==> config.mk <==
export PLATFORM = asap7
export DESIGN_NAME = ram_port_arbiter_flat
export DESIGN_NICKNAME = d
export VERILOG_FILES = /design/src/rtl/ram_port_arbiter_if.sv /design/src/rtl/ram_port_arbiter.sv /design/src/flat_wrapper.sv
export SDC_FILE = /design/constraint.sdc
export NUM_CORES = 1
export LEC_CHECK = 0
export BUFFER_PORTS_ARGS = -buffer_cell BUFx2_ASAP7_75t_R
export CAP_MARGIN = 20
export CORE_MARGIN = 2
export CORE_UTILIZATION = 43
export CORNER = WC
export DETAILED_ROUTE_END_ITERATION = 10
export GPL_TIMING_DRIVEN = 0
export PLACE_DENSITY = 0.71
export SYNTH_ARGS = -nofsm -noshare
export SYNTH_HDL_FRONTEND = slang
export SYNTH_SLANG_ARGS = --single-unit
==> constraint.sdc <==
# times in ps, capacitances in fF
create_clock -name clk -period 1230 [get_ports clk]
set_input_delay 123 -clock clk [delete_from_list [all_inputs] [get_ports clk]]
set_output_delay 123 -clock clk [all_outputs]
set_load 0.5 [all_outputs]
==> src/rtl/ram_port_arbiter_if.sv <==
`default_nettype none
// ============================================================================
//  Module      : ram_port_arbiter_if
//  Description : Bundle of the two requester handshakes, their read-response
//                channels and the single RAM port driven by the arbiter.
//                slave  modport : the arbiter side
//                master modport : requesters + RAM (environment side)
//  Ports       : req{0,1}_valid/ready/we/addr/wdata/lock - request channels
//                rsp{0,1}_valid/rdata                    - read responses
//                ram_a/ram_d/ram_wr/ram_q                - RAM port
//  Revision    : 1.0 - initial release
// ============================================================================
interface ram_port_arbiter_if #(
    parameter int AW = 7,
    parameter int DW = 8
);
    logic          req0_valid;
    logic          req0_ready;
    logic          req0_we;
    logic [AW-1:0] req0_addr;
    logic [DW-1:0] req0_wdata;
    logic          req0_lock;

    logic          req1_valid;
    logic          req1_ready;
    logic          req1_we;
    logic [AW-1:0] req1_addr;
    logic [DW-1:0] req1_wdata;
    logic          req1_lock;

    logic          rsp0_valid;
    logic [DW-1:0] rsp0_rdata;
    logic          rsp1_valid;
    logic [DW-1:0] rsp1_rdata;

    logic [AW-1:0] ram_a;
    logic [DW-1:0] ram_d;
    logic          ram_wr;
    logic [DW-1:0] ram_q;

    modport slave (
        input  req0_valid, req0_we, req0_addr, req0_wdata, req0_lock,
        input  req1_valid, req1_we, req1_addr, req1_wdata, req1_lock,
        output req0_ready, req1_ready,
        output rsp0_valid, rsp0_rdata, rsp1_valid, rsp1_rdata,
        output ram_a, ram_d, ram_wr,
        input  ram_q
    );

    modport master (
        output req0_valid, req0_we, req0_addr, req0_wdata, req0_lock,
        output req1_valid, req1_we, req1_addr, req1_wdata, req1_lock,
        input  req0_ready, req1_ready,
        input  rsp0_valid, rsp0_rdata, rsp1_valid, rsp1_rdata,
        input  ram_a, ram_d, ram_wr,
        output ram_q
    );
endinterface
`default_nettype wire

==> src/rtl/ram_port_arbiter.sv <==
`default_nettype none
// ============================================================================
//  Module      : ram_port_arbiter
//  Description : Two-requester round-robin arbiter in front of one RAM port.
//                Supports bounded burst locking (MAX_BURST consecutive grants),
//                issues registered RAM commands and routes the RAM's
//                combinational read data back to the issuing requester two
//                cycles after the handshake.
//  Ports       : clk   - clock, rising edge
//                rst_n - asynchronous active-low reset
//                bus   - ram_port_arbiter_if.slave (requests, responses, RAM)
//  Revision    : 1.0 - initial release
// ============================================================================
module ram_port_arbiter #(
    parameter int AW        = 7,
    parameter int DW        = 8,
    parameter int MAX_BURST = 4
) (
    input  wire                   clk,
    input  wire                   rst_n,
    ram_port_arbiter_if.slave     bus
);

    // ------------------------------------------------------------------
    // Constants
    // ------------------------------------------------------------------
    localparam int CW = $clog2(MAX_BURST + 1);
    localparam logic [CW-1:0] C_MAX_CNT = CW'(MAX_BURST);
    localparam logic [CW-1:0] C_ONE     = CW'(1);

    localparam logic [1:0] ST_IDLE = 2'd0;
    localparam logic [1:0] ST_OWN0 = 2'd1;
    localparam logic [1:0] ST_OWN1 = 2'd2;

    // ------------------------------------------------------------------
    // Arbitration state
    // ------------------------------------------------------------------
    logic [1:0]    r_state;
    logic [1:0]    w_state_nxt;
    logic [CW-1:0] r_burst_cnt;
    logic [CW-1:0] w_burst_cnt_nxt;
    logic          r_last_grant;
    logic          w_last_grant_nxt;

    // Grant decision (combinational outputs of the FSM)
    logic          w_grant0;
    logic          w_grant1;
    logic          w_arb_last;

    // Selected request fields of the winning requester
    logic          w_hs;
    logic          w_sel;
    logic          w_sel_we;
    logic          w_sel_lock;
    logic [AW-1:0] w_sel_addr;
    logic [DW-1:0] w_sel_wdata;

    // Command stage (presented to the RAM) and response stage
    logic [AW-1:0] r_ram_a;
    logic [DW-1:0] r_ram_d;
    logic          r_ram_wr;
    logic          r_cmd_rd;
    logic          r_cmd_tag;
    logic          r_rsp0_valid;
    logic          r_rsp1_valid;
    logic [DW-1:0] r_rsp0_rdata;
    logic [DW-1:0] r_rsp1_rdata;

    // ------------------------------------------------------------------
    // FSM process 1: state register
    // ------------------------------------------------------------------
    always_ff @(posedge clk or negedge rst_n) begin
        if (!rst_n) begin
            r_state      <= ST_IDLE;
            r_burst_cnt  <= '0;
            r_last_grant <= 1'b1;     // requester 0 wins the first tie
        end else begin
            r_state      <= w_state_nxt;
            r_burst_cnt  <= w_burst_cnt_nxt;
            r_last_grant <= w_last_grant_nxt;
        end
    end

    // ------------------------------------------------------------------
    // FSM process 3: output logic (grants / ready)
    //
    // While a requester owns the port and still has burst budget it keeps
    // the grant. Otherwise the cycle is arbitrated like IDLE. On a forced
    // release the owner is treated as the last winner so the other side
    // gets priority.
    // ------------------------------------------------------------------
    always_comb begin
        w_grant0   = 1'b0;
        w_grant1   = 1'b0;
        w_arb_last = r_last_grant;

        if (r_state == ST_OWN0 && bus.req0_valid && r_burst_cnt < C_MAX_CNT) begin
            w_grant0 = 1'b1;
        end else if (r_state == ST_OWN1 && bus.req1_valid && r_burst_cnt < C_MAX_CNT) begin
            w_grant1 = 1'b1;
        end else begin
            if (r_state == ST_OWN0 && r_burst_cnt == C_MAX_CNT) begin
                w_arb_last = 1'b0;
            end else if (r_state == ST_OWN1 && r_burst_cnt == C_MAX_CNT) begin
                w_arb_last = 1'b1;
            end

            if (bus.req0_valid && bus.req1_valid) begin
                w_grant0 = w_arb_last;
                w_grant1 = !w_arb_last;
            end else begin
                w_grant0 = bus.req0_valid;
                w_grant1 = bus.req1_valid;
            end
        end
    end

    assign bus.req0_ready = w_grant0;
    assign bus.req1_ready = w_grant1;

    // A grant is only ever raised on a valid request, so a grant is a handshake.
    assign w_hs        = w_grant0 | w_grant1;
    assign w_sel       = w_grant1;
    assign w_sel_we    = w_sel ? bus.req1_we    : bus.req0_we;
    assign w_sel_lock  = w_sel ? bus.req1_lock  : bus.req0_lock;
    assign w_sel_addr  = w_sel ? bus.req1_addr  : bus.req0_addr;
    assign w_sel_wdata = w_sel ? bus.req1_wdata : bus.req0_wdata;

    // ------------------------------------------------------------------
    // FSM process 2: next-state logic
    //
    // Any cycle without a handshake, or a handshake without lock, drops
    // ownership. A locked handshake extends the burst when the same owner
    // still has budget; a regrant after forced release starts a new burst.
    // ------------------------------------------------------------------
    always_comb begin
        w_state_nxt      = ST_IDLE;
        w_burst_cnt_nxt  = '0;
        w_last_grant_nxt = r_last_grant;

        if (w_hs) begin
            w_last_grant_nxt = w_sel;
            if (w_sel_lock) begin
                w_state_nxt = w_sel ? ST_OWN1 : ST_OWN0;
                if (r_state == w_state_nxt && r_burst_cnt < C_MAX_CNT) begin
                    w_burst_cnt_nxt = r_burst_cnt + C_ONE;
                end else begin
                    w_burst_cnt_nxt = C_ONE;
                end
            end
        end
    end

    // ------------------------------------------------------------------
    // Command stage: registered RAM command, issued the cycle after the
    // handshake. Address and data hold on idle cycles; only the write
    // strobe is cleared.
    // ------------------------------------------------------------------
    always_ff @(posedge clk or negedge rst_n) begin
        if (!rst_n) begin
            r_ram_a   <= '0;
            r_ram_d   <= '0;
            r_ram_wr  <= 1'b0;
            r_cmd_rd  <= 1'b0;
            r_cmd_tag <= 1'b0;
        end else if (w_hs) begin
            r_ram_a   <= w_sel_addr;
            r_ram_d   <= w_sel_wdata;
            r_ram_wr  <= w_sel_we;
            r_cmd_rd  <= !w_sel_we;
            r_cmd_tag <= w_sel;
        end else begin
            r_ram_wr  <= 1'b0;
            r_cmd_rd  <= 1'b0;
        end
    end

    assign bus.ram_a  = r_ram_a;
    assign bus.ram_d  = r_ram_d;
    assign bus.ram_wr = r_ram_wr;

    // ------------------------------------------------------------------
    // Response stage: ram_q is valid for the address being presented, so
    // it is captured at the end of the command cycle and returned to the
    // tagged requester as a one-cycle pulse.
    // ------------------------------------------------------------------
    always_ff @(posedge clk or negedge rst_n) begin
        if (!rst_n) begin
            r_rsp0_valid <= 1'b0;
            r_rsp1_valid <= 1'b0;
            r_rsp0_rdata <= '0;
            r_rsp1_rdata <= '0;
        end else begin
            r_rsp0_valid <= r_cmd_rd && !r_cmd_tag;
            r_rsp1_valid <= r_cmd_rd &&  r_cmd_tag;
            if (r_cmd_rd && !r_cmd_tag) begin
                r_rsp0_rdata <= bus.ram_q;
            end
            if (r_cmd_rd && r_cmd_tag) begin
                r_rsp1_rdata <= bus.ram_q;
            end
        end
    end

    assign bus.rsp0_valid = r_rsp0_valid;
    assign bus.rsp1_valid = r_rsp1_valid;
    assign bus.rsp0_rdata = r_rsp0_rdata;
    assign bus.rsp1_rdata = r_rsp1_rdata;

endmodule
`default_nettype wire

==> src/flat_wrapper.sv <==
// flat-port wrapper written by rule: the top's interface ports become plain ports
module ram_port_arbiter_flat 
#(
    parameter int AW        = 7,
    parameter int DW        = 8,
    parameter int MAX_BURST = 4
)
  (clk, rst_n, bus_req0_valid, bus_req0_we, bus_req0_addr, bus_req0_wdata, bus_req0_lock, bus_req1_valid, bus_req1_we, bus_req1_addr, bus_req1_wdata, bus_req1_lock, bus_req0_ready, bus_req1_ready, bus_rsp0_valid, bus_rsp0_rdata, bus_rsp1_valid, bus_rsp1_rdata, bus_ram_a, bus_ram_d, bus_ram_wr, bus_ram_q);
  ram_port_arbiter_if #(.AW(AW), .DW(DW)) bus_i ();
  input  wire clk;
  input  wire rst_n;
  input wire logic [$bits(bus_i.req0_valid)-1:0] bus_req0_valid;
  input wire logic [$bits(bus_i.req0_we)-1:0] bus_req0_we;
  input wire logic [$bits(bus_i.req0_addr)-1:0] bus_req0_addr;
  input wire logic [$bits(bus_i.req0_wdata)-1:0] bus_req0_wdata;
  input wire logic [$bits(bus_i.req0_lock)-1:0] bus_req0_lock;
  input wire logic [$bits(bus_i.req1_valid)-1:0] bus_req1_valid;
  input wire logic [$bits(bus_i.req1_we)-1:0] bus_req1_we;
  input wire logic [$bits(bus_i.req1_addr)-1:0] bus_req1_addr;
  input wire logic [$bits(bus_i.req1_wdata)-1:0] bus_req1_wdata;
  input wire logic [$bits(bus_i.req1_lock)-1:0] bus_req1_lock;
  output wire logic [$bits(bus_i.req0_ready)-1:0] bus_req0_ready;
  output wire logic [$bits(bus_i.req1_ready)-1:0] bus_req1_ready;
  output wire logic [$bits(bus_i.rsp0_valid)-1:0] bus_rsp0_valid;
  output wire logic [$bits(bus_i.rsp0_rdata)-1:0] bus_rsp0_rdata;
  output wire logic [$bits(bus_i.rsp1_valid)-1:0] bus_rsp1_valid;
  output wire logic [$bits(bus_i.rsp1_rdata)-1:0] bus_rsp1_rdata;
  output wire logic [$bits(bus_i.ram_a)-1:0] bus_ram_a;
  output wire logic [$bits(bus_i.ram_d)-1:0] bus_ram_d;
  output wire logic [$bits(bus_i.ram_wr)-1:0] bus_ram_wr;
  input wire logic [$bits(bus_i.ram_q)-1:0] bus_ram_q;
  assign bus_i.req0_valid = bus_req0_valid;
  assign bus_i.req0_we = bus_req0_we;
  assign bus_i.req0_addr = bus_req0_addr;
  assign bus_i.req0_wdata = bus_req0_wdata;
  assign bus_i.req0_lock = bus_req0_lock;
  assign bus_i.req1_valid = bus_req1_valid;
  assign bus_i.req1_we = bus_req1_we;
  assign bus_i.req1_addr = bus_req1_addr;
  assign bus_i.req1_wdata = bus_req1_wdata;
  assign bus_i.req1_lock = bus_req1_lock;
  assign bus_req0_ready = bus_i.req0_ready;
  assign bus_req1_ready = bus_i.req1_ready;
  assign bus_rsp0_valid = bus_i.rsp0_valid;
  assign bus_rsp0_rdata = bus_i.rsp0_rdata;
  assign bus_rsp1_valid = bus_i.rsp1_valid;
  assign bus_rsp1_rdata = bus_i.rsp1_rdata;
  assign bus_ram_a = bus_i.ram_a;
  assign bus_ram_d = bus_i.ram_d;
  assign bus_ram_wr = bus_i.ram_wr;
  assign bus_i.ram_q = bus_ram_q;
  ram_port_arbiter #(.AW(AW), .DW(DW), .MAX_BURST(MAX_BURST)) u_core (.clk(clk), .rst_n(rst_n), .bus(bus_i));
endmodule
Word-level counts from Yosys, hierarchy flattened

Index checks and enable logic that the tools add are counted.

Bits in registers: 42
Input port bits: 46
Output and inout bits: 36
Word-level logic and storage cells: 54

Add/subtract/negate cells: 1
Magnitude comparators: 1
Equality and inequality tests: 4
Muxes and demuxes: 22
Bitwise operators: 1
Reductions and logical operators: 13

Operators with widths:

| cell                                                                  | number |
|---|---|
| 1-bit 2-to-1 mux                                                      | 14 |
| 1-bit logical AND                                                     | 10 |
| 3-bit 2-to-1 mux                                                      | 3 |
| 8-bit 2-to-1 mux                                                      | 1 |
| 7-bit 2-to-1 mux                                                      | 1 |
| 2-bit 2-to-1 mux                                                      | 3 |
| 3-bit by 1-bit adder with 3-bit output, second input constant         | 1 |
| 3-bit equality test, second input constant                            | 1 |
| 1-bit zero test                                                       | 3 |
| 3-bit < comparator, second input constant                             | 1 |
| 2-bit by 1-bit equality test with 1-bit output, second input constant | 1 |
| 2-bit equality test                                                   | 1 |
| 2-bit equality test, second input constant                            | 1 |
| 1-bit OR                                                              | 1 |

Longest topological paths before layout

Gate-level depths: netlist (run 1).

Depth in word-level cells: 16
Mapped depth: 9
Mapped depth without buffers: 5

Worst setup path after synthesis (run 1)

No wires, ideal clock.

Kind: input to output
Start point: in bus_req1_valid
End point: out bus_req1_ready
Arrival time: 373.6 ps
Required time: 1107.0 ps
Slack: 733.4 ps
Cell stages on the path: 8
Path buffers: 3
Path through: BUFx6f AND2x4 AO31x2 AO221x1 BUFx6f NAND2x2 BUFx4f INVx1

Longest elaborated chain between the ends: 4
Elaborated cells between the ends (all ways): 6
Those cells by class: mux: 3; reduce/logical: 3

RTL lines:

| item                                                  | line                                            | RTL |
|---|---|---|
| start, declared                                       | flat_wrapper.sv:17                              | `input wire logic [$bits(bus_i.req1_valid)-1:0] bus_req1_valid;` |
| 1-bit logical AND (on tied branches)                  | ram_port_arbiter.sv:108, ram_port_arbiter.sv:99 |  |
| 1-bit 2-to-1 mux or 1-bit logical AND (tied branches) | ram_port_arbiter.sv:108, ram_port_arbiter.sv:99 |  |
| 1-bit 2-to-1 mux (*)                                  | ram_port_arbiter.sv:99                          | `end else if (r_state == ST_OWN1 && bus.req1_valid && r_burst_cnt < C_MAX_CNT) begin` |
| 1-bit 2-to-1 mux (*)                                  | ram_port_arbiter.sv:97                          | `if (r_state == ST_OWN0 && bus.req0_valid && r_burst_cnt < C_MAX_CNT) begin` |
| end, declared                                         | flat_wrapper.sv:23                              | `output wire logic [$bits(bus_i.req1_ready)-1:0] bus_req1_ready;` |

Every way passes the cells marked *; elsewhere a longest branch is shown, timed or not.

Worst setup path after layout (run 1)

Start point: reg u_core.r_burst_cnt[0]
End point: out bus_req1_ready

Longest elaborated chain between the ends: 10
Elaborated cells between the ends (all ways): 14
Those cells by class: order compare: 1; eq/ne: 1; mux: 7; reduce/logical: 5

RTL lines:

| item                   | line                                             | RTL |
|---|---|---|
| start, declared        | ram_port_arbiter.sv:40                           | `logic [CW-1:0] r_burst_cnt;` |
| start signal, assigned | ram_port_arbiter.sv:79                           | `r_burst_cnt <= w_burst_cnt_nxt;` |
| 3-bit equality test    | ram_port_arbiter.sv:102, ram_port_arbiter.sv:104 |  |
| 1-bit logical AND      | ram_port_arbiter.sv:104                          | `end else if (r_state == ST_OWN1 && r_burst_cnt == C_MAX_CNT) begin` |
| 1-bit 2-to-1 mux       | ram_port_arbiter.sv:104                          |  |
| 1-bit 2-to-1 mux       | ram_port_arbiter.sv:102                          | `if (r_state == ST_OWN0 && r_burst_cnt == C_MAX_CNT) begin` |
| 1-bit 2-to-1 mux       | ram_port_arbiter.sv:99                           |  |
| 1-bit 2-to-1 mux       | ram_port_arbiter.sv:97                           |  |
| 1-bit zero test        | ram_port_arbiter.sv:110                          | `w_grant1 = !w_arb_last;` |
| 1-bit 2-to-1 mux       | ram_port_arbiter.sv:108                          | `if (bus.req0_valid && bus.req1_valid) begin` |
| 1-bit 2-to-1 mux       | ram_port_arbiter.sv:99                           |  |
| 1-bit 2-to-1 mux (*)   | ram_port_arbiter.sv:97                           |  |

Every way passes the cells marked *; elsewhere a longest branch is shown, timed or not. The select of a mux whose other input is x is not followed.

==> results of run 1 <==
## final cells by class
class                      instances  area, sq um
inverter                          44         1.92
tie                               42         1.84
timing repair buffer              80         5.83
buffer                            13         1.39
multi-input combinational        114         11.8
sequential                        42         15.9
fill                             425         26.9
clock buffer                       7        0.773
clock inverter                     1       0.0729
tap                               60         1.75
## worst max-delay path: stages (launching register included)
cell and delay (ps):
DFFASRHQNx1 122, NAND2x1 24, OR4x1 64, AO221x1 53
BUFx6f 34, NAND2x2 35, BUFx4f 48, INVx1 16
BUFx2 29
## path summary, 6_finish.rpt
check	startpoint	endpoint	slack (ps)	cells past startpoint
min in group asynchronous	rst_n	u_core.bus.rsp1_rdata[5]	91	1
hold reg to reg	u_core.r_last_grant	u_core.r_last_grant	88	1
hold / removal	bus_req0_lock	u_core.r_state[0]	63	3
setup reg to reg	u_core.r_burst_cnt[0]	u_core.bus.ram_d[3]	779	7
setup / recovery	u_core.r_burst_cnt[0]	bus_req1_ready	598	8
max in group asynchronous	rst_n	u_core.r_last_grant	1023	1
## registers in the layout (all words and copies together), names as in the netlist
signal                 count
u_core.bus.rsp1_rdata      8
u_core.r_cmd_rd            1
u_core.r_burst_cnt         3
u_core.bus.rsp0_rdata      8
u_core.bus.ram_a           7
u_core.bus.ram_wr          1
u_core.bus.rsp0_valid      1
u_core.r_state             2
u_core.bus.rsp1_valid      1
u_core.r_cmd_tag           1
u_core.bus.ram_d           8
u_core.r_last_grant        1
## cell usage in the layout (no fill, tap or decap), types with 4 or more instances in the layout
cell / netlist / final
BUFx2: 5 / 90
INVx1: 44 / 44
DFFASRHQNx1: 42 / 42
TIEHIx1: 1 / 42
AND2x2: 25 / 25
AND3x1: 17 / 17
AO21x1: 17 / 17
AO221x1: 16 / 16
NOR2x1: 9 / 9
BUFx6f: 5 / 5
OA21x2: 4 / 4
AOI21x1: 4 / 4
## metrics by stage
| stage | area (sq um) | setup WS, ps |
|---|---|---|
| global route | 41.3 | 577 |
| finish | 41.3 | 598 |
| detailed placement | 40.5 | 676 |
| CTS | 41.3 | 597 |
| floorplan | 32.9 | 733 |
| global placement | 40.5 | 678 |
## power by group through the flow
stage	Combinational [mW]	Sequential (mW)	Clock, mW
2_1_floorplan	0.0164	0.0365	0
3_3_place_gp	0.0267	0.0367	0
3_5_place_dp	0.0269	0.0368	0
4_1_cts	0.0269	0.0360	0.0191
5_1_grt	0.0284	0.0363	0.0201
6_report	0.0264	0.0360	0.0188
## per-layer routing
metal	global-route usage [%]	share of wire (%)
M7	0.265	0.42
M6	0	0
M5	3.29	10
M4	3.52	14
M3	10.1	42
M2	10.6	33
## kinds of logic (layout without fill, tap and decap cells)
logic type      Yosys count  count (layout)  synth area share (%)
other cells               1              42                 0.141
buf+inv                  57             145                  10.6
flops                    42              42                  51.2
simple gates             64              64                  18.8
compound gates           49              49                  18.8
xor+xnor                  1               1                 0.516
==> results.md, run 1 <==
* Status: finished clean
* Number of setup buffers added after CTS at 0
* Largest net degree at the start of global routing at 43
* CP Data Required Time at 1107 ps
* Routed length on M4 at 102 um
* Final hold slack at 62.9 ps
* H-tree depth at 2
* Final count of pins violating max slew at 0
* CP Class: flop to output port
* All-Layer GR Usage at 5.59%
* Sum Neg Setup Slack at 0 ps
* Sequential power share at 44.3%
* CTS buffer count at 5
* Maximum clock path buffer count at 2
* Setup violators final at 0
* RSZ-0062 raised after global routing: false
* Boundary Pins at 82
* DR WL M3 at 301 um
* Synth area leader: DFFASRHQNx1
* Synth cell types at 28
* Post-Syn Area at 31.1 sq um
* Setup Skew at 9.50 ps
* Net switching power at 0.0243 mW
* Avg Cell Area, Syn at 0.145 sq um
* Hold-fix buffer count after cts at 0
* Pleak at 377 nW
* TritonRoute pass-1 iters at 4
* Worst-path clk slew at 60 ps
* Cells after synthesis at 214
* I/O Buffers at 80
* DRT iter0 DRCs at 71
* Final WL at 715 um
* Int Pwr at 0.0566 mW
* M2 WL at 234 um
* Total Power at 0.0812 mW
* Nets at 388
* Die W at 12.5 um
* GR Overflow Total at 0
* Hold WC Path Type: primary input to flop
* Post-synth top area share at 51.2%
* Worst VDD drop at 532 uV
* Final core occ at 60.6%
* CTS tree: done
* Crit-path max FO at 10
* Post-Layout Cell Count at 403
* Via density at 5.80
* Routed WL per cell at 1.77 um
* Clock Tree Root: BUFx2
* Final worst-path cycle share at 51.3%
* Synth Warn # at 1
* Switching Fraction at 29.9%
* Main synth FF type: DFFASRHQNx1
* # resized after CTS at 0
* Slew headroom at 15.3%
* Core Rows at 30
* P per Cell Area at 1970 nW/um^2
* Critical Path End Type: output port
* Vias in the first global route at 2243
* Share of layout cells above drive strength 1 at 41.4%
* # DRC at 0
* Area delta synth->final at 32.9%
* Max_cap viols at 0
* First-pass GRT wire length at 1.09 mm
* Worst-Skew Late Latency at 81 ps
* Top post-synthesis cells by area: DFFASRHQNx1 (51%), AO221x1 (7.5%), AND2x2 (7.0%), INVx1 (6.2%), AND3x1 (4.8%)
* Post-route ant nets at 0
* Logic gate share of total power at 32.6%
* Post-DP HPWL at 577 um
* Diodes inserted at 0
* CP arrival at 509 ps
* Clk sink count at 42
* CP startpoint kind: flop
* Die extent in y at 12.5 um
* Core area at 68.2 sq um
* Clock Power Share at 23.1%
* Die area at 156 sq um
* Flops & latches, synth at 42
* Vias post-DR at 2337
* Asr flop ratio synth at 100%
* Count leader, synth: INVx1
* Top cells by count, synth: INVx1 (44), DFFASRHQNx1 (42), AND2x2 (25), AND3x1 (17), AO21x1 (17)
* Final hold violations at 0
* Seq/Total Area, Yosys at 51.2%
* Initial Util at 45.6%
* Maximum clock rate at 1580 MHz
* Tmin final at 632 ps
* Global placement routability congestion at 0.544
* Placed cells at 395
* Worst-Margin Slew at 271 ps
(Power assumes the default switching activity.)
==> run 2, diff against run 1 <==
==> constraint.sdc (replaced) <==
# times in ps, capacitances in fF
create_clock -name clk -period 605 [get_ports clk]
set_input_delay 60.5 -clock clk [delete_from_list [all_inputs] [get_ports clk]]
set_output_delay 60.5 -clock clk [all_outputs]
set_load 0.5 [all_outputs]
==> run 2 against run 1 <==
- first-iteration DRC count is 7.0% higher
- worst setup slack worse by 560 ps
- critical endpoint unchanged
- critical path depth stayed put
- largest power group unchanged
- flip-flop and latch count stayed put
- count of clock-buffer cells in the layout stayed put
- die area stayed put
- core utilization is 0.96 points higher
==> results.md, run 2 (synthesized netlist as in run 1, its figures left out) <==
* Vias in the first global route at 2248
* Max_cap viols at 0
* Final hold violations at 0
* Sum Neg Setup Slack at 0 ps
* CP arrival at 507 ps
* Global placement routability congestion at 0.544
* Pleak at 385 nW
* Initial Util at 45.6%
* Worst-Margin Slew at 270 ps
* RSZ-0062 raised after global routing: false
* DRT iter0 DRCs at 76
* Share of layout cells above drive strength 1 at 42.9%
* Worst-path clk slew at 59 ps
* Maximum clock rate at 1760 MHz
* Clk sink count at 42
* PnR worst setup slack at 37.6 ps
* Die W at 12.5 um
* CP Data Required Time at 545 ps
* Final Instance Area at 42.0 sq um
* Final count of pins violating max slew at 0
* Final hold slack at 17.4 ps
* H-tree depth at 2
* Core area at 68.2 sq um
* Core Rows at 30
* Nets at 397
* CTS tree: done
* Crit-path max FO at 10
* Via density at 5.83
* Status: finished clean
* CTS buffer count at 5
* GR Overflow Total at 0
* Area delta synth->final at 35.0%
* Setup Skew at 8.98 ps
* Most frequent cells in the layout: BUFx2 (99), INVx1 (44), DFFASRHQNx1 (42), TIEHIx1 (42), AND2x2 (25)
* Path depth of the worst reg2reg path at 7
* P per Cell Area at 3940 nW/um^2
* Boundary Pins at 82
* Die area at 156 sq um
* Top Family by Delay on Critical Path: buffers and inverters
* Setup violators final at 0
* CP Class: flop to output port
* Largest net degree at the start of global routing at 43
* Critical Path End Type: output port
* Routed WL per cell at 1.75 um
* I/O Buffers at 80
* # DRC at 0
* Post-DP HPWL at 577 um
* Worst VDD drop at 1080 uV
* Crit path depth at 8
* Post-route ant nets at 0
* First-pass GRT wire length at 1.09 mm
* Hold WC Path Type: primary input to flop
* Final WL at 723 um
* Most common cell after layout, fill and taps aside: BUFx2
* # resized after CTS at 0
* Diodes inserted at 0
* Clock Tree Root: BUFx2
* Slew headroom at 15.6%
* Tmin final at 567 ps
* Worst hold stages at 4
* Multi-input gate area at 11.8 sq um
* Worst stage delay on the critical path at 121 ps
* Dpl ws at 137 ps
* Final worst-path cycle share at 93.8%
* Critical-path cell list: NAND2x1 -> OR4x1 -> AO221x1 -> BUFx6f -> NAND2x2 -> BUFx4f -> INVx1 -> BUFx2
* Vias post-DR at 2401
* Register area at 15.9 sq um
* TritonRoute pass-1 iters at 3
* Worst path slowest cell: DFFASRHQNx1
* Worst-Skew Late Latency at 80 ps
* Die extent in y at 12.5 um
* Layout fillers at 417
* Placed Area at 40.5 sq um
* Worst Path Buf+Inv at 4
* All-Layer GR Usage at 5.58%
* Maximum clock path buffer count at 2
* CP startpoint kind: flop
run 2: cell count changes in the layout (fill, tap and decap cells not counted), sizes merged:
cell	previous run	this run
BUF	100	109
run 2: stage by stage:
step | cells | power [mW] | utilization [%]
5_1_grt | 412 | 0.173 | 61.5
3_5_place_dp | 395 | 0.129 | 59.3
4_1_cts | 404 | 0.166 | 60.7
6_report | 412 | 0.166 | 61.5
3_3_place_gp | 395 | 0.128 | 59.3
2_1_floorplan | 255 | 0.107 | -
run 2: final timing paths:
check	from	endpoint	slack (ps)
max in group asynchronous	rst_n	u_core.r_last_grant	460
worst max register to register	u_core.r_burst_cnt[0]	u_core.bus.ram_d[3]	155
worst min-delay path	bus_req0_we	u_core.r_cmd_rd	17
min in group asynchronous	rst_n	u_core.bus.rsp1_rdata[5]	28
worst min register to register	u_core.r_last_grant	u_core.r_last_grant	88
worst max-delay path	u_core.r_burst_cnt[0]	bus_req1_ready	38
run 2: power breakdown:
part	total, mW	internal (mW)	switching [mW]
clock network	0.0381	0.0181	0.0200
registers	0.0731	0.0675	0.00548
logic	0.0544	0.0300	0.0241
total	0.166	0.116	0.0496
run 2: per-layer routing:
layer	track usage (%)	wire length [um]	vias to the layer above
M1	-	-	928
M7	0.265	3	-
M2	10.6	235	1262
M3	10.1	306	149
M5	3.29	73	2
M4	3.47	103	58
M6	0	0	2
run 2: worst reg2reg max path: cells and delay by family (launching register included):
family	cells	stage delay (ps)
compound gates	2	96
flops	1	121
buf+inv	2	83
simple gates	3	124
run 2: area by class of cell:
type / count / area share [%]
flip-flops and latches: 42 / 37.9
clock buffers: 7 / 1.84
plain buffers: 13 / 3.30
tie cells: 42 / 4.38
inverters: 44 / 4.58
clock inverters: 1 / 0.174
repair buffers: 89 / 15.5
well taps: 60 / 4.17
multi-input cells: 114 / 28.2
run 2: repair_timing:
action                     4_1_cts  5_1_grt
setup buffers                    0        0
setup endpoints to repair        0        0
hold buffers                     1        8
hold endpoints to repair         1        8
==> run 3, diff against run 2 <==
--- a/config.mk
+++ b/config.mk
@@ -8,11 +8,10 @@
 export BUFFER_PORTS_ARGS = -buffer_cell BUFx2_ASAP7_75t_R
 export CAP_MARGIN = 20
 export CORE_MARGIN = 2
-export CORE_UTILIZATION = 43
+export CORE_UTILIZATION = 45
 export CORNER = WC
 export DETAILED_ROUTE_END_ITERATION = 10
-export GPL_TIMING_DRIVEN = 0
-export PLACE_DENSITY = 0.71
+export PLACE_DENSITY = 0.74
 export SYNTH_ARGS = -nofsm -noshare
 export SYNTH_HDL_FRONTEND = slang
 export SYNTH_SLANG_ARGS = --single-unit
==> run 3 against run 2 <==
- cell count decreased by 0.73%
- die area is 3.0% lower
- worst setup slack improved by 1.8 ps
- register-to-register slack lost 44 ps
==> results.md, run 3 (synthesized netlist as in run 1, its figures left out) <==
* Status: finished clean
* CTS tree: done
* Final hold violations at 0
* CP startpoint kind: flop
* Area delta synth->final at 32.0%
* Placed Area at 39.4 sq um
* Post-route ant nets at 0
* Boundary Pins at 82
* Max_cap viols at 0
* R2r startpoint: u_core.r_burst_cnt[0]
* Slew headroom at 45.5%
* Global placement routability congestion at 0.554
* Dpl ws at 108 ps
* Worst-path clk slew at 53 ps
* CTS buffer count at 5
* GR Overflow Total at 0
* CP Data Required Time at 545 ps
* Nets at 394
* All-Layer GR Usage at 5.87%
* CP startpoint: u_core.r_burst_cnt[0]
* Die extent in y at 12.3 um
* Via density at 5.82
* Placed cells at 386
* Clk sink count at 42
* Die area at 152 sq um
* Largest net degree at the start of global routing at 26
* Most common cell after layout, fill and taps aside: BUFx2
* Final hold slack at 4.78 ps
* Routed WL per cell at 1.77 um
* Clock Tree Root: BUFx2
* Die W at 12.3 um
* Share of layout cells above drive strength 1 at 42.4%
* I/O Buffers at 81
* Min-delay src: bus_req0_lock
* Maximum clock rate at 1770 MHz
* RSZ-0062 raised after global routing: false
* Worst-Margin Slew at 174 ps
* Initial Util at 46.8%
* Core area at 66.5 sq um
* Post-Layout Cell Count at 409
* Vias in the first global route at 2302
* Hold WC Path Type: primary input to flop
* Final WL at 722 um
* Worst-Skew Late Latency at 78 ps
* Core Rows at 30
* Maximum clock path buffer count at 2
* # DRC at 0
* Crit-path max FO at 12
* Total Power at 0.156 mW
* Diodes inserted at 0
* Critical Path End Type: output port
* CP arrival at 505 ps
* Worst VDD drop at 1130 uV
* Setup Skew at 7.41 ps
* Setup violators final at 0
* Vias post-DR at 2382
* CP Class: flop to output port
* H-tree depth at 2
* Most frequent cells in the layout: BUFx2 (106), INVx1 (44), DFFASRHQNx1 (42), TIEHIx1 (42), AND2x2 (25)
* Sum Neg Setup Slack at 0 ps
* Tmin final at 566 ps
* Final count of pins violating max slew at 0
* Final core occ at 61.8%
* DRT iter0 DRCs at 75
* PnR worst setup slack at 39.4 ps
* TritonRoute pass-1 iters at 3
* P per Cell Area at 3790 nW/um^2
* First-pass GRT wire length at 1.15 mm
* Final worst-path cycle share at 93.5%
* Post-DP HPWL at 577 um
* Final Instance Area at 41.1 sq um
* Pleak at 354 nW
-- run 3: changes by cell type in the layout (fill, tap and decap cells not counted) --
cell,previous run,this run
BUFx10,2,0
BUFx2,99,106
BUFx3,2,0
BUFx4f,1,0
BUFx6f,5,0
-- run 3: power breakdown --
group          switching [mW]  internal, mW
combinational          0.0239        0.0292
sequential            0.00551        0.0674
clock                  0.0195       0.00969
total                  0.0489         0.106
-- run 3: critical path: stages (launching register included) --
cell and delay, ps:
DFFASRHQNx1 119, NAND2x1 23, OR4x1 65, AO221x1 96
NAND2x2 66, INVx1 23, BUFx2 32
-- run 3: per-layer routing --
layer / track usage, % / part of all wire (%) / wire, um
M7: 0 / 0 / 0
M6: 0 / 0 / 0
M5: 3.37 / 9.7 / 70
M4: 2.60 / 12 / 89
M3: 10.6 / 42 / 304
M2: 12.4 / 36 / 257
-- run 3: final timing paths --
path,cells after the start,slack [ps],to
min,3,5,u_core.r_state[0]
max in group asynchronous,3,427,u_core.bus.ram_a[3]
max,6,39,bus_req1_ready
min in group asynchronous,2,19,u_core.bus.rsp1_rdata[2]
max reg2reg,6,111,u_core.bus.ram_d[6]
min reg2reg,1,87,u_core.r_last_grant
-- run 3: area by class of cell --
class | count | area, sq um
flip-flops and latches | 42 | 15.9
clock buffers | 7 | 0.510
fillers | 397 | 25.4
tie cells | 42 | 1.84
clock inverters | 1 | 0.0729
multi-input cells | 114 | 11.8
inverters | 44 | 1.92
well taps | 60 | 1.75
repair buffers | 99 | 7.22
-- run 3: what timing repair did --
item,CTS,global route
hold buffers,3,7
gates resized for setup,0,0
setup endpoints to repair,0,1
endpoints found under the hold margin,9,7
setup buffers,0,5
